--- src/rtl/cic_pkg.sv ---
// Shared constants for the CIC pooling/flatten stage: memory selects, geometry,
// data widths and the pooling FSM state encoding.
package cic_pkg;

  localparam int IMG_W  = 64;
  localparam int POOL_W = 32;
  localparam int DW     = 20;
  localparam int AW     = 12;

  localparam logic [2:0] NSEL = 3'b000;
  localparam logic [2:0] L0K0 = 3'b001;
  localparam logic [2:0] L0K1 = 3'b010;
  localparam logic [2:0] L1K0 = 3'b011;
  localparam logic [2:0] L1K1 = 3'b100;
  localparam logic [2:0] L2F  = 3'b101;

  typedef enum logic [3:0] {
    S_IDLE,
    S_RD0,
    S_RD1,
    S_RD2,
    S_RD3,
    S_CMP,
    S_WL1,
    S_WL2,
    S_DONE
  } state_t;

endpackage

--- src/rtl/cic_smax.sv ---
// Combinational signed two-input max; on a tie the 'a' operand (earlier sample) wins.
module cic_smax #(
  parameter int DW = 20
) (
  input  logic [DW-1:0] a,
  input  logic [DW-1:0] b,
  output logic [DW-1:0] y
);

  assign y = ($signed(b) > $signed(a)) ? b : a;

endmodule

--- src/rtl/cic_pool_flatten.sv ---
// 2x2 stride-2 max-pool of both Layer 0 maps into Layer 1, with the interleaved
// Layer 2 flatten write enabled by defining CIC_POOL_FLATTEN_EN.
module cic_pool_flatten
  import cic_pkg::*;
#(
  parameter int IMG_W = cic_pkg::IMG_W,
  parameter int DW    = cic_pkg::DW,
  parameter int AW    = cic_pkg::AW
) (
  input  logic          clk,
  input  logic          reset,
  input  logic          start,
  output logic          busy,
  output logic          done,
  output logic          crd,
  output logic [AW-1:0] caddr_rd,
  input  logic [DW-1:0] cdata_rd,
  output logic          cwr,
  output logic [AW-1:0] caddr_wr,
  output logic [DW-1:0] cdata_wr,
  output logic [2:0]    csel
);

  localparam int PW = IMG_W / 2;
  localparam int CB = $clog2(PW);
  localparam logic [CB-1:0] LAST = CB'(PW - 1);

  state_t          state, state_nx;
  logic            kern;
  logic [CB-1:0]   row, col;
  logic [DW-1:0]   max_q, max_nx;
  logic [AW-1:0]   base_addr, rd_addr;
  logic            win_end, last_win;

  // With power-of-two IMG_W, 2r*IMG_W + 2c is just a bit concatenation.
  assign base_addr = AW'({row, 1'b0, col, 1'b0});

  always_comb begin
    rd_addr = base_addr;
    case (state)
      S_RD1:   rd_addr = base_addr + AW'(1);
      S_RD2:   rd_addr = base_addr + AW'(IMG_W);
      S_RD3:   rd_addr = base_addr + AW'(IMG_W + 1);
      default: rd_addr = base_addr;
    endcase
  end

  cic_smax #(.DW(DW)) u_smax (
    .a(max_q),
    .b(cdata_rd),
    .y(max_nx)
  );

`ifdef CIC_POOL_FLATTEN_EN
  assign win_end = (state == S_WL2);
`else
  assign win_end = (state == S_WL1);
`endif
  assign last_win = kern && (row == LAST) && (col == LAST);

  always_comb begin
    state_nx = state;
    case (state)
      S_IDLE:  if (start) state_nx = S_RD0;
      S_RD0:   state_nx = S_RD1;
      S_RD1:   state_nx = S_RD2;
      S_RD2:   state_nx = S_RD3;
      S_RD3:   state_nx = S_CMP;
      S_CMP:   state_nx = S_WL1;
`ifdef CIC_POOL_FLATTEN_EN
      S_WL1:   state_nx = S_WL2;
      S_WL2:   state_nx = last_win ? S_DONE : S_RD0;
`else
      S_WL1:   state_nx = last_win ? S_DONE : S_RD0;
`endif
      S_DONE:  state_nx = S_IDLE;
      default: state_nx = S_IDLE;
    endcase
  end

  // Each read's data lands one edge later, so RD1 seeds the max and RD2..CMP fold in.
  always_ff @(posedge clk) begin
    if (reset) begin
      state <= S_IDLE;
      kern  <= 1'b0;
      row   <= '0;
      col   <= '0;
      max_q <= '0;
    end else begin
      state <= state_nx;
      case (state)
        S_IDLE: if (start) begin
          kern <= 1'b0;
          row  <= '0;
          col  <= '0;
        end
        S_RD1:               max_q <= cdata_rd;
        S_RD2, S_RD3, S_CMP: max_q <= max_nx;
        default: ;
      endcase
      if (win_end) begin
        col <= col + 1'b1;
        if (col == LAST) begin
          row <= row + 1'b1;
          if (row == LAST) kern <= ~kern;
        end
      end
    end
  end

  assign busy     = (state != S_IDLE) && (state != S_DONE);
  assign done     = (state == S_DONE);
  assign crd      = (state == S_RD0) || (state == S_RD1) || (state == S_RD2) || (state == S_RD3);
  assign caddr_rd = crd ? rd_addr : '0;
  assign cwr      = (state == S_WL1) || (state == S_WL2);

  always_comb begin
    csel     = NSEL;
    caddr_wr = '0;
    cdata_wr = '0;
    case (state)
      S_RD0, S_RD1, S_RD2, S_RD3: csel = kern ? L0K1 : L0K0;
      S_WL1: begin
        csel     = kern ? L1K1 : L1K0;
        caddr_wr = AW'({row, col});
        cdata_wr = max_q;
      end
`ifdef CIC_POOL_FLATTEN_EN
      S_WL2: begin
        csel     = L2F;
        caddr_wr = AW'({row, col, kern});
        cdata_wr = max_q;
      end
`endif
      default: ;
    endcase
  end

endmodule
--- config.mk ---
export PLATFORM = ihp-sg13g2
export DESIGN_NAME = cic_pool_flatten
export DESIGN_NICKNAME = d
export VERILOG_FILES = /design/src/rtl/cic_pkg.sv /design/src/rtl/cic_smax.sv /design/src/rtl/cic_pool_flatten.sv
export SDC_FILE = /design/constraint.sdc
export NUM_CORES = 1
export LEC_CHECK = 0
export BUFFER_PORTS_ARGS = -buffer_cell sg13g2_buf_2
export CORE_UTILIZATION = 60
export CTS_BUF_LIST = sg13g2_buf_8
export CTS_CLUSTER_DIAMETER = 50
export DETAILED_ROUTE_END_ITERATION = 7
export HOLD_SLACK_MARGIN = 0.05
export PLACE_DENSITY_LB_ADDON = 0.08
export SYNTH_ARGS = -nofsm -noshare
export SYNTH_HDL_FRONTEND = slang
export SYNTH_SLANG_ARGS = --single-unit
--- constraint.sdc ---
create_clock -name clk -period 3.5 [get_ports clk]
set_input_delay 0.35 -clock clk [delete_from_list [all_inputs] [get_ports clk]]
set_output_delay 0.35 -clock clk [all_outputs]
set_load 0.1 [all_outputs]
-- Word-level counts from Yosys, hierarchy flattened
Cells that the tools add are included.
- logic and storage cells: 65
- output and inout port bits: 51
- flip-flop bits (word level): 35
- bits of input ports: 23
- mux-type cells: 24
- magnitude comparators: 1
- add/subtract/negate cells: 5
- bitwise gates (word level): 1
- reductions and logical operators: 16
- equal/unequal tests: 13
- operator list (kind ; number):
    two-way mux 20 bit ; 2
    case mux 20 bit (2 select lines) ; 1
    case mux 12 bit (3 select lines) ; 1
    two-way mux 5 bit ; 7
    case mux 4 bit (7 select lines) ; 1
    adder 12 x 7 -> 12 bit, second input constant ; 2
    > comparator 20 bit ; 1
    equality test 4 x 3 -> 1 bit, second input constant ; 4
    adder 12 x 1 -> 12 bit, second input constant ; 1
    two-way mux 12 bit ; 1
    adder 5 x 1 -> 5 bit, second input constant ; 2
    equality test 5 bit, second input constant ; 2
    two-way mux 10 bit ; 1
    equality test 4 x 2 -> 1 bit, second input constant ; 2
    two-way mux 4 bit ; 2
    case mux 3 bit (2 select lines) ; 1
    nonzero test 2 bit ; 3
    two-way mux 1 bit ; 5
    equality test 4 x 1 -> 1 bit, second input constant ; 1
    equality test 4 bit, second input constant ; 1
    logical NOT 4 bit ; 1
    logical OR 1 bit ; 4
    inequality test 4 bit, second input constant ; 1
    AND reduction 2 bit ; 2
    9 further kinds ; 11

-- Longest topological paths before layout
Gate-level depths: netlist (run 1).
- depth after elaboration: 5
- depth in mapped cells: 9
- gate-level depth less buffers: 7

-- Hierarchy
From an unflattened synthesis (run 1), not the netlist that was laid out.
- cells, all modules: 372
- area, all modules: 5076.6 um^2
- by module, submodules not included (module ; cells an instance ; area each (um^2) ; sequential area each (um^2) ; instances):
    cic_pool_flatten ; 270 ; 3804.7 ; 1714.6 ; 1
    cic_smax ; 102 ; 1271.9 ; 0.0 ; 1

-- Worst setup path after synthesis (run 1)
No wires, ideal clock.
- kind: reg2out
- from: reg state[0]
- to: out caddr_rd[10]
- slack: 1.699 ns
- arrival time: 1.451 ns
- cell stages (with the launch flop): 7
- required time: 3.150 ns
- cell sequence: dfrbpq_1 buf_1 nor2_1 xor2_1 nor2_1 buf_1 and2_1
- longest elaborated chain between the ends: 5
- elaborated cells between the ends (all ways): 9
- classes of those cells: eq/ne (4); mux (2); reduce/logical (3)
- RTL lines (element ; line ; text):
    start, declared ; cic_pool_flatten.sv:28 ; state_t state, state_nx;
    start signal, assigned ; cic_pool_flatten.sv:90 ; state <= state_nx;
    equality test 4 x 1 -> 1 bit or equality test 4 x 2 -> 1 bit (tied branches) ; cic_pool_flatten.sv:113 ; assign crd = (state == S_RD0) || (state == S_RD1) || (state == S_RD2) || (state == S_RD3);
    logical OR 1 bit (2 in a row) ; cic_pool_flatten.sv:113 ;
    logical OR 1 bit * ; cic_pool_flatten.sv:113 ;
    via crd ; cic_pool_flatten.sv:15 ; output logic crd,
    two-way mux 12 bit * ; cic_pool_flatten.sv:114 ; assign caddr_rd = crd ? rd_addr : '0;
    end, declared ; cic_pool_flatten.sv:16 ; output logic [AW-1:0] caddr_rd,
Mark *: on every way through the listed nets, which the timed path passes. The rest lies on a longest branch.

-- Final worst setup path (run 1)
- from: in cdata_rd[18]
- to: reg max_q[11]
- longest elaborated chain between the ends: 3
- RTL lines (element ; line ; text):
    start, declared ; cic_pool_flatten.sv:17 ; input logic [DW-1:0] cdata_rd,
    > comparator 20 bit ; cic_smax.sv:10 ; assign y = ($signed(b) > $signed(a)) ? b : a;
    inequality test 2 x 1 -> 1 bit (no source line) ; -- ;
    AND reduction 2 bit (no source line) ; -- ;
    end signal, assigned ; cic_pool_flatten.sv:97 ; S_RD1: max_q <= cdata_rd;
    end signal, assigned ; cic_pool_flatten.sv:98 ; S_RD2, S_RD3, S_CMP: max_q <= max_nx;
    end, declared ; cic_pool_flatten.sv:31 ; logic [DW-1:0] max_q, max_nx;
Every way passes these cells.
A chain may end at the register's enable or synchronous reset.

==> flow_metrics.env, run 1 <==
export IMPL_wl_per_cell_um=20.2
export IMPL_cts_repair_resized=0
export IMPL_fin_crit_sh_pct=58.0
export IMPL_grt_pass1_wl_um=14500
export IMPL_cp_arrival_ps=2080
export IMPL_cpMaxStageDelayCell="nor4_2"
export IMPL_ant_nets=0
export IMPL_period_minus_slack_ps=2030
export IMPL_syn_area_per_cell_um2=14.3
export IMPL_syn_to_final_growth_pct=23.7
export IMPL_cts_setup_buffers=0
export IMPL_die_width_um=123
export IMPL_placed_area_um2=5520
export IMPL_skew_ps=3.41
export IMPL_numCtsBuffers=9
export IMPL_num_rows=22
export IMPL_path_class="in -> reg"
export IMPL_maxSlewViolCount=0
export IMPL_maxCapViolations=0
export IMPL_r2r_end="max_q[11]"
export IMPL_htreeDepth=3
export IMPL_cts_buffer_depth=2
export IMPL_dr_pass1_iters=4
export IMPL_clockPowerShare_pct=28.1
export IMPL_gp_congestion=0.491
export IMPL_r2r_start="max_q[0]"
export IMPL_clkTransAtPathRegs_ps=30
export IMPL_crit_required_ps=3550
export IMPL_rsz0062_at_grt="false"
export IMPL_yosysWarnings=1
export IMPL_die_h_um=123
export IMPL_yosys_area_top_type="dfrbpq_1"
export IMPL_cp_cell_sequence="buf_2 -> xor2_1 -> nor4_1 -> o21ai_1 -> nor2_1 -> nor4_1 -> nor4_2 -> buf_1 -> buf_1 -> mux2_2"
export IMPL_hpwl_um=7330
export IMPL_core_um2=7260
export IMPL_finalWirelength_um=9020
export IMPL_drtIter0Drc=126
export IMPL_cts_tree="done"
export IMPL_grt_max_degree=9
export IMPL_critical_path_top_delay_family="simple AND/OR/NAND/NOR gates"
export IMPL_ff2ff_setup_slack_ps=1490
export IMPL_grt_overflow=0
export IMPL_hold_depth=1
export IMPL_synthCells=326
export IMPL_finish_instance_area_um2=5760
export IMPL_antenna_found_initial=0
export IMPL_clock_sinks=35
export IMPL_relSlewSlack_pct=87.3
export IMPL_clk_latency_ps=170
export IMPL_setup_viol=0
export IMPL_vias=2340
export IMPL_status="finished clean"
export IMPL_grt_pass1_vias=2435
export IMPL_synth_top_cell_area_share_pct=36.8
export IMPL_slowest_delay_ps=310
export IMPL_layout_commonest_cell="buf_2"
export IMPL_fmax_mhz=492
export IMPL_hold_end="state[0]"
export IMPL_ys_types=30
export IMPL_worst_setup_path_start_kind="input port"
export IMPL_cts_root_buf="buf_8"
export IMPL_path_max_fanout=8
export IMPL_fillCellCount=342
export IMPL_power_density_nw_per_um2=193
export IMPL_cts_hold_buf=0
export IMPL_swShare_pct=22.5
export IMPL_hp_class="reg -> reg"
export IMPL_grt_usage_pct=8.19
export IMPL_synth_seq_area_share_pct=36.8
export IMPL_taps=0
export IMPL_drcViolationCount=0
export IMPL_worst_hold_startpoint="state[0]"
export IMPL_yosys_top_cells_area="dfrbpq_1, nor2b_1, mux2_2"
export IMPL_pwr_share_comb_pct=18.3
export IMPL_start_util_pct=64.1
export IMPL_yosys_register_bits=35
export IMPL_ys_flop_type="dfrbpq_1"
export IMPL_final_net_count=466
export IMPL_syn_cell_area_um2=4660
export IMPL_fanout_violations=0
export IMPL_pwr_share_seq_pct=53.6
export IMPL_dpl_cell_count=432
export IMPL_route_detailed_vias_per_inst=5.25
export IMPL_switching_power_w=0.000251
export IMPL_end_kind="register"
export IMPL_worst_path_buf_inv=3
export IMPL_io_pins=74
export IMPL_worst_pin_slew_ps=319
export IMPL_hold_viol_final=0
export IMPL_p_int_w=0.000861
export IMPL_io_buffers=71
export IMPL_worst_r2r_cell_count=9
export IMPL_fin_tns_setup_ps=0
export IMPL_drive_gt1_share_pct=22.4
export IMPL_n_antenna_cell=0
export IMPL_dieArea_um2=15200
export IMPL_layout_common_cells="buf_2, nor2b_1, nor2_1, dfrbpq_1, tiehi"
export IMPL_ir_worst_vdd_mv=2.01
export IMPL_power_leakage_nw=127
export IMPL_final_cells=446
metal layers:
layer   GRT usage (%)  vias up  wire length [um]
Metal3           11.5       48              3630
Metal5              0        -                 0
Metal2           22.7      998              5150
Metal1              -     1294                 -
Metal4              0        0               239
power by group through the flow:
| stage | clock network (W) | registers, W | logic (W) |
|---|---|---|---|
| after global routing | 0.000333 | 0.000599 | 0.000220 |
| after global placement | 0 | 0.000600 | 0.000199 |
| after CTS | 0.000317 | 0.000596 | 0.000203 |
| final | 0.000312 | 0.000596 | 0.000204 |
| after detailed placement | 0 | 0.000600 | 0.000202 |
| after floorplan | 0 | 0.000595 | 0.000172 |
Yosys cell counts (all sizes together) (2+ instances only):
cell     n
nand2b  17
a21o     2
inv     13
nor4     8
nand4    4
a21oi   10
dfrbpq  35
mux2    24
or2      4
and2    34
nand2   18
nand3    6
nand3b   3
nor2b   44
nor2    37
o21ai   12
xor2    13
buf     18
nor3     7
a221oi   6
xnor2    6
cells by family after synthesis:
family | Yosys count | synth area share [%]
other cells | 2 | 0.312
simple gates | 184 | 34.8
mux | 24 | 10.1
flops | 35 | 36.8
compound gates | 31 | 6.94
buf+inv | 31 | 5.07
xor+xnor | 19 | 5.92
final cells by class:
| class | instances | area [um2] | area share (%) |
|---|---|---|---|
| Timing Repair Buffer | 89 | 775 | 13.5 |
| Clock buffer | 9 | 212 | 3.69 |
| Tie cell | 37 | 269 | 4.66 |
| Multi-Input combinational cell | 258 | 2690 | 46.7 |
| Clock inverter | 5 | 27.2 | 0.473 |
| Inverter | 13 | 70.8 | 1.23 |
| Sequential cell | 35 | 1710 | 29.8 |
worst reg2reg max path, stage by stage, from the launching register on:
cell and delay, ps:
dfrbpq_1 210, nor2b_1 100, a221oi_1 130, a221oi_1 120
a221oi_1 170, nor4_1 90, nor4_2 310, buf_1 280
buf_1 250, mux2_2 230
worst max path at each step:
stage	startpoint	endpoint	depth (start not counted)	slack (ps)
6_report	cdata_rd[18]	max_q[11]	10	1470
5_1_grt	max_q[0]	max_q[11]	9	1300
4_1_cts	cdata_rd[18]	max_q[11]	10	1460
3_5_place_dp	cdata_rd[18]	max_q[11]	10	1270
3_3_place_gp	cdata_rd[18]	max_q[12]	10	1300
2_1_floorplan	state[0]	caddr_rd[10]	6	1700
sequential cells by signal (all words and copies together), names as in the netlist:
signal / cells
col: 5
kern: 1
state: 4
row: 5
max_q: 20
per-stage QoR:
step                      power, W  worst slack, ps  hold slack (ps)  utilization (%)
after floorplan           0.000766             1700              303                -
after global placement    0.000799             1300              260             76.0
after detailed placement  0.000803             1270              272             76.0
after CTS                  0.00112             1460              280             79.3
after global routing       0.00115             1300              301             79.3
final                      0.00111             1470              277             79.3
(Power assumes the default switching activity.)
==> inputs of run 2 (changes only) <==
--- a/config.mk
+++ b/config.mk
@@ -6,7 +6,7 @@
 export NUM_CORES = 1
 export LEC_CHECK = 0
 export BUFFER_PORTS_ARGS = -buffer_cell sg13g2_buf_2
-export CORE_UTILIZATION = 60
+export CORE_UTILIZATION = 56
 export CTS_BUF_LIST = sg13g2_buf_8
 export CTS_CLUSTER_DIAMETER = 50
 export DETAILED_ROUTE_END_ITERATION = 7
==> constraint.sdc (replaced) <==
create_clock -name clk -period 2.03 [get_ports clk]
set_input_delay 0.203 -clock clk [delete_from_list [all_inputs] [get_ports clk]]
set_output_delay 0.203 -clock clk [all_outputs]
set_load 0.1 [all_outputs]
==> run 2 against run 1 <==
Against the previous run:
- core utilization down 6.2 points
- clock power up 71%
- routed wire length rose by 2.7%
- die area rose by 5.1%
- clock skew decreased by 0.96 ps
- final cell count is 0.22% higher
- non-clock buffer count rose by 1
- count of clock-buffer cells in the layout stayed put
- sequential power increased by 73%
- hold slack gained 19 ps
- critical endpoint is now cdata_wr[1]
- largest cell class unchanged
==> flow_metrics.env, run 2 (same netlist as run 1, synthesis figures left out) <==
export IMPL_clk_latency_ps=170
export IMPL_drive_gt1_share_pct=22.4
export IMPL_numCtsBuffers=9
export IMPL_core_um2=7890
export IMPL_cts_repair_resized=0
export IMPL_cts_buffer_depth=2
export IMPL_largest_register_ffs=20
export IMPL_ff2ff_setup_slack_ps=390
export IMPL_hold_viol_final=0
export IMPL_n_antenna_cell=0
export IMPL_io_pins=74
export IMPL_dpl_cell_count=433
export IMPL_vias=2380
export IMPL_relSlewSlack_pct=87.4
export IMPL_path_class="reg -> out"
export IMPL_end_kind="output pin"
export IMPL_maxSlewViolCount=0
export IMPL_rsz0062_at_grt="false"
export IMPL_hp_class="in -> reg"
export IMPL_num_rows=23
export IMPL_top_register="max_q"
export IMPL_grt_usage_pct=8.30
export IMPL_fillCellCount=409
export IMPL_ant_nets=0
export IMPL_drtIter0Drc=122
export IMPL_fin_tns_setup_ps=0
export IMPL_final_cells=447
export IMPL_worst_hold_slack_ps=296
export IMPL_status="finished clean"
export IMPL_cts_root_buf="buf_8"
export IMPL_taps=0
export IMPL_grt_pass1_vias=2395
export IMPL_layout_common_cells="buf_2, nor2b_1, nor2_1, dfrbpq_1, tiehi"
export IMPL_worst_pin_slew_ps=315
export IMPL_cts_tree="done"
export IMPL_cts_hold_buf=0
export IMPL_grt_overflow=0
export IMPL_period_minus_slack_ps=1720
export IMPL_grt_pass1_wl_um=15000
export IMPL_skew_ps=2.45
export IMPL_power_density_nw_per_um2=332
export IMPL_totalPowerFinal_w=0.00191
export IMPL_final_net_count=467
export IMPL_grt_max_degree=9
export IMPL_gp_congestion=0.504
export IMPL_cp_arrival_ps=1510
export IMPL_route_detailed_vias_per_inst=5.32
export IMPL_path_max_fanout=8
export IMPL_setup_viol=0
export IMPL_dieArea_um2=15900
export IMPL_crit_required_ps=1830
export IMPL_clkTransAtPathRegs_ps=30
export IMPL_clock_sinks=35
export IMPL_maxCapViolations=0
export IMPL_die_width_um=126
export IMPL_htreeDepth=3
export IMPL_cts_setup_buffers=0
export IMPL_wl_per_cell_um=20.7
export IMPL_power_leakage_nw=161
export IMPL_dr_pass1_iters=4
export IMPL_hpwl_um=7400
export IMPL_drcViolationCount=0
export IMPL_start_util_pct=59.0
export IMPL_fanout_violations=0
export IMPL_reg_top3="max_q: 20 flops, col: 5 flops, row: 5 flops"
export IMPL_ir_worst_vdd_mv=2.96
export IMPL_worst_setup_path_start_kind="register"
export IMPL_finalWirelength_um=9270
export IMPL_layout_commonest_cell="buf_2"
export IMPL_fin_crit_sh_pct=84.5
export IMPL_syn_to_final_growth_pct=23.9
export IMPL_io_buffers=71
export IMPL_die_h_um=126
export IMPL_antenna_found_initial=0
export IMPL_fmax_mhz=583
-- run 2: path summary, 6_finish.rpt --
check,start,to,depth (start not counted)
setup / recovery,state[1],cdata_wr[1],7
hold / removal,reset,state[1],3
setup reg to reg,max_q[0],max_q[14],8
hold reg to reg,col[3],col[3],2
-- run 2: layer usage --
| layer | share of wire (%) | wire length (um) | GRT usage, % |
|---|---|---|---|
| Metal3 | 41 | 3810 | 11.8 |
| Metal4 | 3.1 | 288 | 0 |
| Metal5 | 0 | 0 | 0 |
| Metal2 | 56 | 5170 | 22.8 |
-- run 2: per-stage QoR --
step	instance area [um2]	util, %	setup slack, ps
5_1_grt	5770	73.1	101
6_report	5770	73.1	315
3_3_place_gp	5530	70.1	375
3_5_place_dp	5530	70.1	323
2_1_floorplan	4910	-	376
4_1_cts	5770	73.1	248
-- run 2: layout make-up --
cell class / count / area [um2] / area share, %
Multi-Input combinational cell: 258 / 2690 / 46.7
Sequential cell: 35 / 1710 / 29.7
Timing Repair Buffer: 90 / 782 / 13.6
Tie cell: 37 / 269 / 4.66
Clock buffer: 9 / 212 / 3.68
Inverter: 13 / 70.8 / 1.23
Clock inverter: 5 / 27.2 / 0.472
-- run 2: where the power goes --
group	internal, W	switching [W]
clock	0.000333	0.000200
combinational	0.000155	0.000196
sequential	0.000997	0.0000325
-- run 2: worst max-delay path, cell delays in order, from the launching register on --
cell,delay [ps]
dfrbpq_1,240
nor2b_1,150
nand2_1,100
nor2_1,200
buf_1,150
buf_1,170
and2_1,120
buf_2,210
==> inputs of run 3 (changes only) <==
==> constraint.sdc (replaced) <==
create_clock -name clk -period 1.6 [get_ports clk]
set_input_delay 0.16 -clock clk [delete_from_list [all_inputs] [get_ports clk]]
set_output_delay 0.16 -clock clk [all_outputs]
set_load 0.1 [all_outputs]
==> run 3 against run 2 <==
Against the previous run:
- sequential power is 27% higher
- die area unchanged
- final cell count rose by 0.89%
- critical endpoint is now max_q[4]
==> flow_metrics.env, run 3 (same netlist as run 1, synthesis figures left out) <==
export IMPL_grt_max_degree=9
export IMPL_final_net_count=471
export IMPL_maxCapViolations=0
export IMPL_worst_setup_path_start_kind="register"
export IMPL_setup_viol=0
export IMPL_taps=0
export IMPL_grt_overflow=0
export IMPL_finalWirelength_um=9130
export IMPL_power_leakage_nw=156
export IMPL_start_util_pct=59.0
export IMPL_cp_arrival_ps=1570
export IMPL_hp_class="in -> reg"
export IMPL_skew_ps=2.71
export IMPL_gp_congestion=0.475
export IMPL_largest_register_ffs=20
export IMPL_drcViolationCount=0
export IMPL_path_max_fanout=8
export IMPL_rsz0062_at_grt="true"
export IMPL_layout_common_cells="buf_2, nor2b_1, nor2_1, tiehi"
export IMPL_layout_commonest_cell="buf_2"
export IMPL_fin_tns_setup_ps=0
export IMPL_htreeDepth=3
export IMPL_cts_setup_buffers=0
export IMPL_period_minus_slack_ps=1520
export IMPL_io_pins=74
export IMPL_fin_util_pct=76.0
export IMPL_slowest_delay_ps=210
export IMPL_clock_sinks=35
export IMPL_clk_latency_ps=170
export IMPL_power_density_nw_per_um2=406
export IMPL_cpMaxStageDelayCell="dfrbpq_1"
export IMPL_dr_pass1_iters=4
export IMPL_status="finished clean"
export IMPL_dieArea_um2=15900
export IMPL_drtIter0Drc=119
export IMPL_cp_common_cell="a221oi_1"
export IMPL_worst_pin_slew_ps=273
export IMPL_route_detailed_vias_per_inst=5.28
export IMPL_fmax_mhz=657
export IMPL_core_um2=7890
export IMPL_ant_nets=0
export IMPL_relSlewSlack_pct=89.1
export IMPL_vias=2380
export IMPL_reg_top3="max_q: 20 flops, col: 5 flops, row: 5 flops"
export IMPL_cp_cell_sequence="nor2b_2 -> a221oi_1 -> a221oi_1 -> a221oi_1 -> nor4_1 -> nor4_2 -> buf_2 -> mux2_2"
export IMPL_cts_tree="done"
export IMPL_fanout_violations=0
export IMPL_n_antenna_cell=0
export IMPL_top_register="max_q"
export IMPL_dpl_cell_count=437
export IMPL_clkTransAtPathRegs_ps=30
export IMPL_end_kind="register"
export IMPL_hold_viol_final=0
export IMPL_cts_root_buf="buf_8"
export IMPL_grt_pass1_wl_um=14500
export IMPL_syn_to_final_growth_pct=28.8
export IMPL_wl_per_cell_um=20.3
export IMPL_grt_usage_pct=8.20
export IMPL_placed_area_um2=5620
export IMPL_finish_instance_area_um2=5990
export IMPL_final_cells=451
export IMPL_io_buffers=71
export IMPL_maxSlewViolCount=0
export IMPL_fin_crit_sh_pct=95.1
export IMPL_crit_required_ps=1650
export IMPL_grt_pass1_vias=2354
export IMPL_die_h_um=126
export IMPL_ir_worst_vdd_mv=2.16
export IMPL_drive_gt1_share_pct=24.2
export IMPL_die_width_um=126
export IMPL_path_class="reg -> reg"
export IMPL_cts_buffer_depth=2
export IMPL_numCtsBuffers=9
export IMPL_hpwl_um=7480
export IMPL_antenna_found_initial=0
export IMPL_num_rows=23
-- run 3: changes by cell type in the layout (fill, tap and decap cells not counted), moves of 2 or more --
cell,previous run,this run
buf_2,71,54
buf_4,0,18
buf_8,9,12
nor2b_1,44,42
nor2b_2,0,2
-- run 3: power breakdown --
part / switching (W) / internal [W] / total (W)
Combinational: 0.000253 / 0.000210 / 0.000463
Sequential: 0.0000399 / 0.00127 / 0.00131
Clock: 0.000246 / 0.000421 / 0.000667
-- run 3: path summary, 6_finish.rpt --
kind                                from  slack, ps  cells after the start  endpoint
worst max-delay path            max_q[3]         80                      8  max_q[4]
worst min-delay path               reset        260                      3  max_q[7]
worst max register to register  max_q[3]         80                      8  max_q[4]
worst min register to register    row[3]        340                      2    row[3]
-- run 3: area by class of cell --
cell class                 count  area [um2]
clock inverter                 5        27.2
clock buffer                   9         212
multi-input combinational    258        2700
timing repair buffer          94         998
inverter                      13        70.8
fill                         370        1890
tie                           37         269
sequential                    35        1720
-- run 3: routing by layer --
layer   part of all wire, %  GRT usage, %  wire, um
Metal2                   58          22.6      5340
Metal3                   39          11.5      3580
Metal4                  2.0         0.120       182
Metal5                 0.36             0        33
-- run 3: what timing repair did --
action | in CTS | in global routing
endpoints found under the setup margin | 13 | 53
resized for setup | 13 | 14
hold buffers | 0 | 0
-- run 3: critical path: cells and delay by family, from the launching register on --
family / cells / cell delay [ps]
flip-flops: 1 / 210
AND/OR/NAND/NOR: 3 / 390
AO/OA/AOI/OAI: 3 / 400
buffers and inverters: 1 / 200
multiplexers: 1 / 210
-- run 3: per-stage QoR --
step	worst slack (ps)	total power [W]	hold WS (ps)
2_1_floorplan	-10.8	0.00168	303
3_3_place_gp	109	0.00175	320
3_5_place_dp	68.8	0.00176	328
4_1_cts	0.157	0.00244	250
5_1_grt	-50.8	0.00253	257
6_report	78.6	0.00244	259
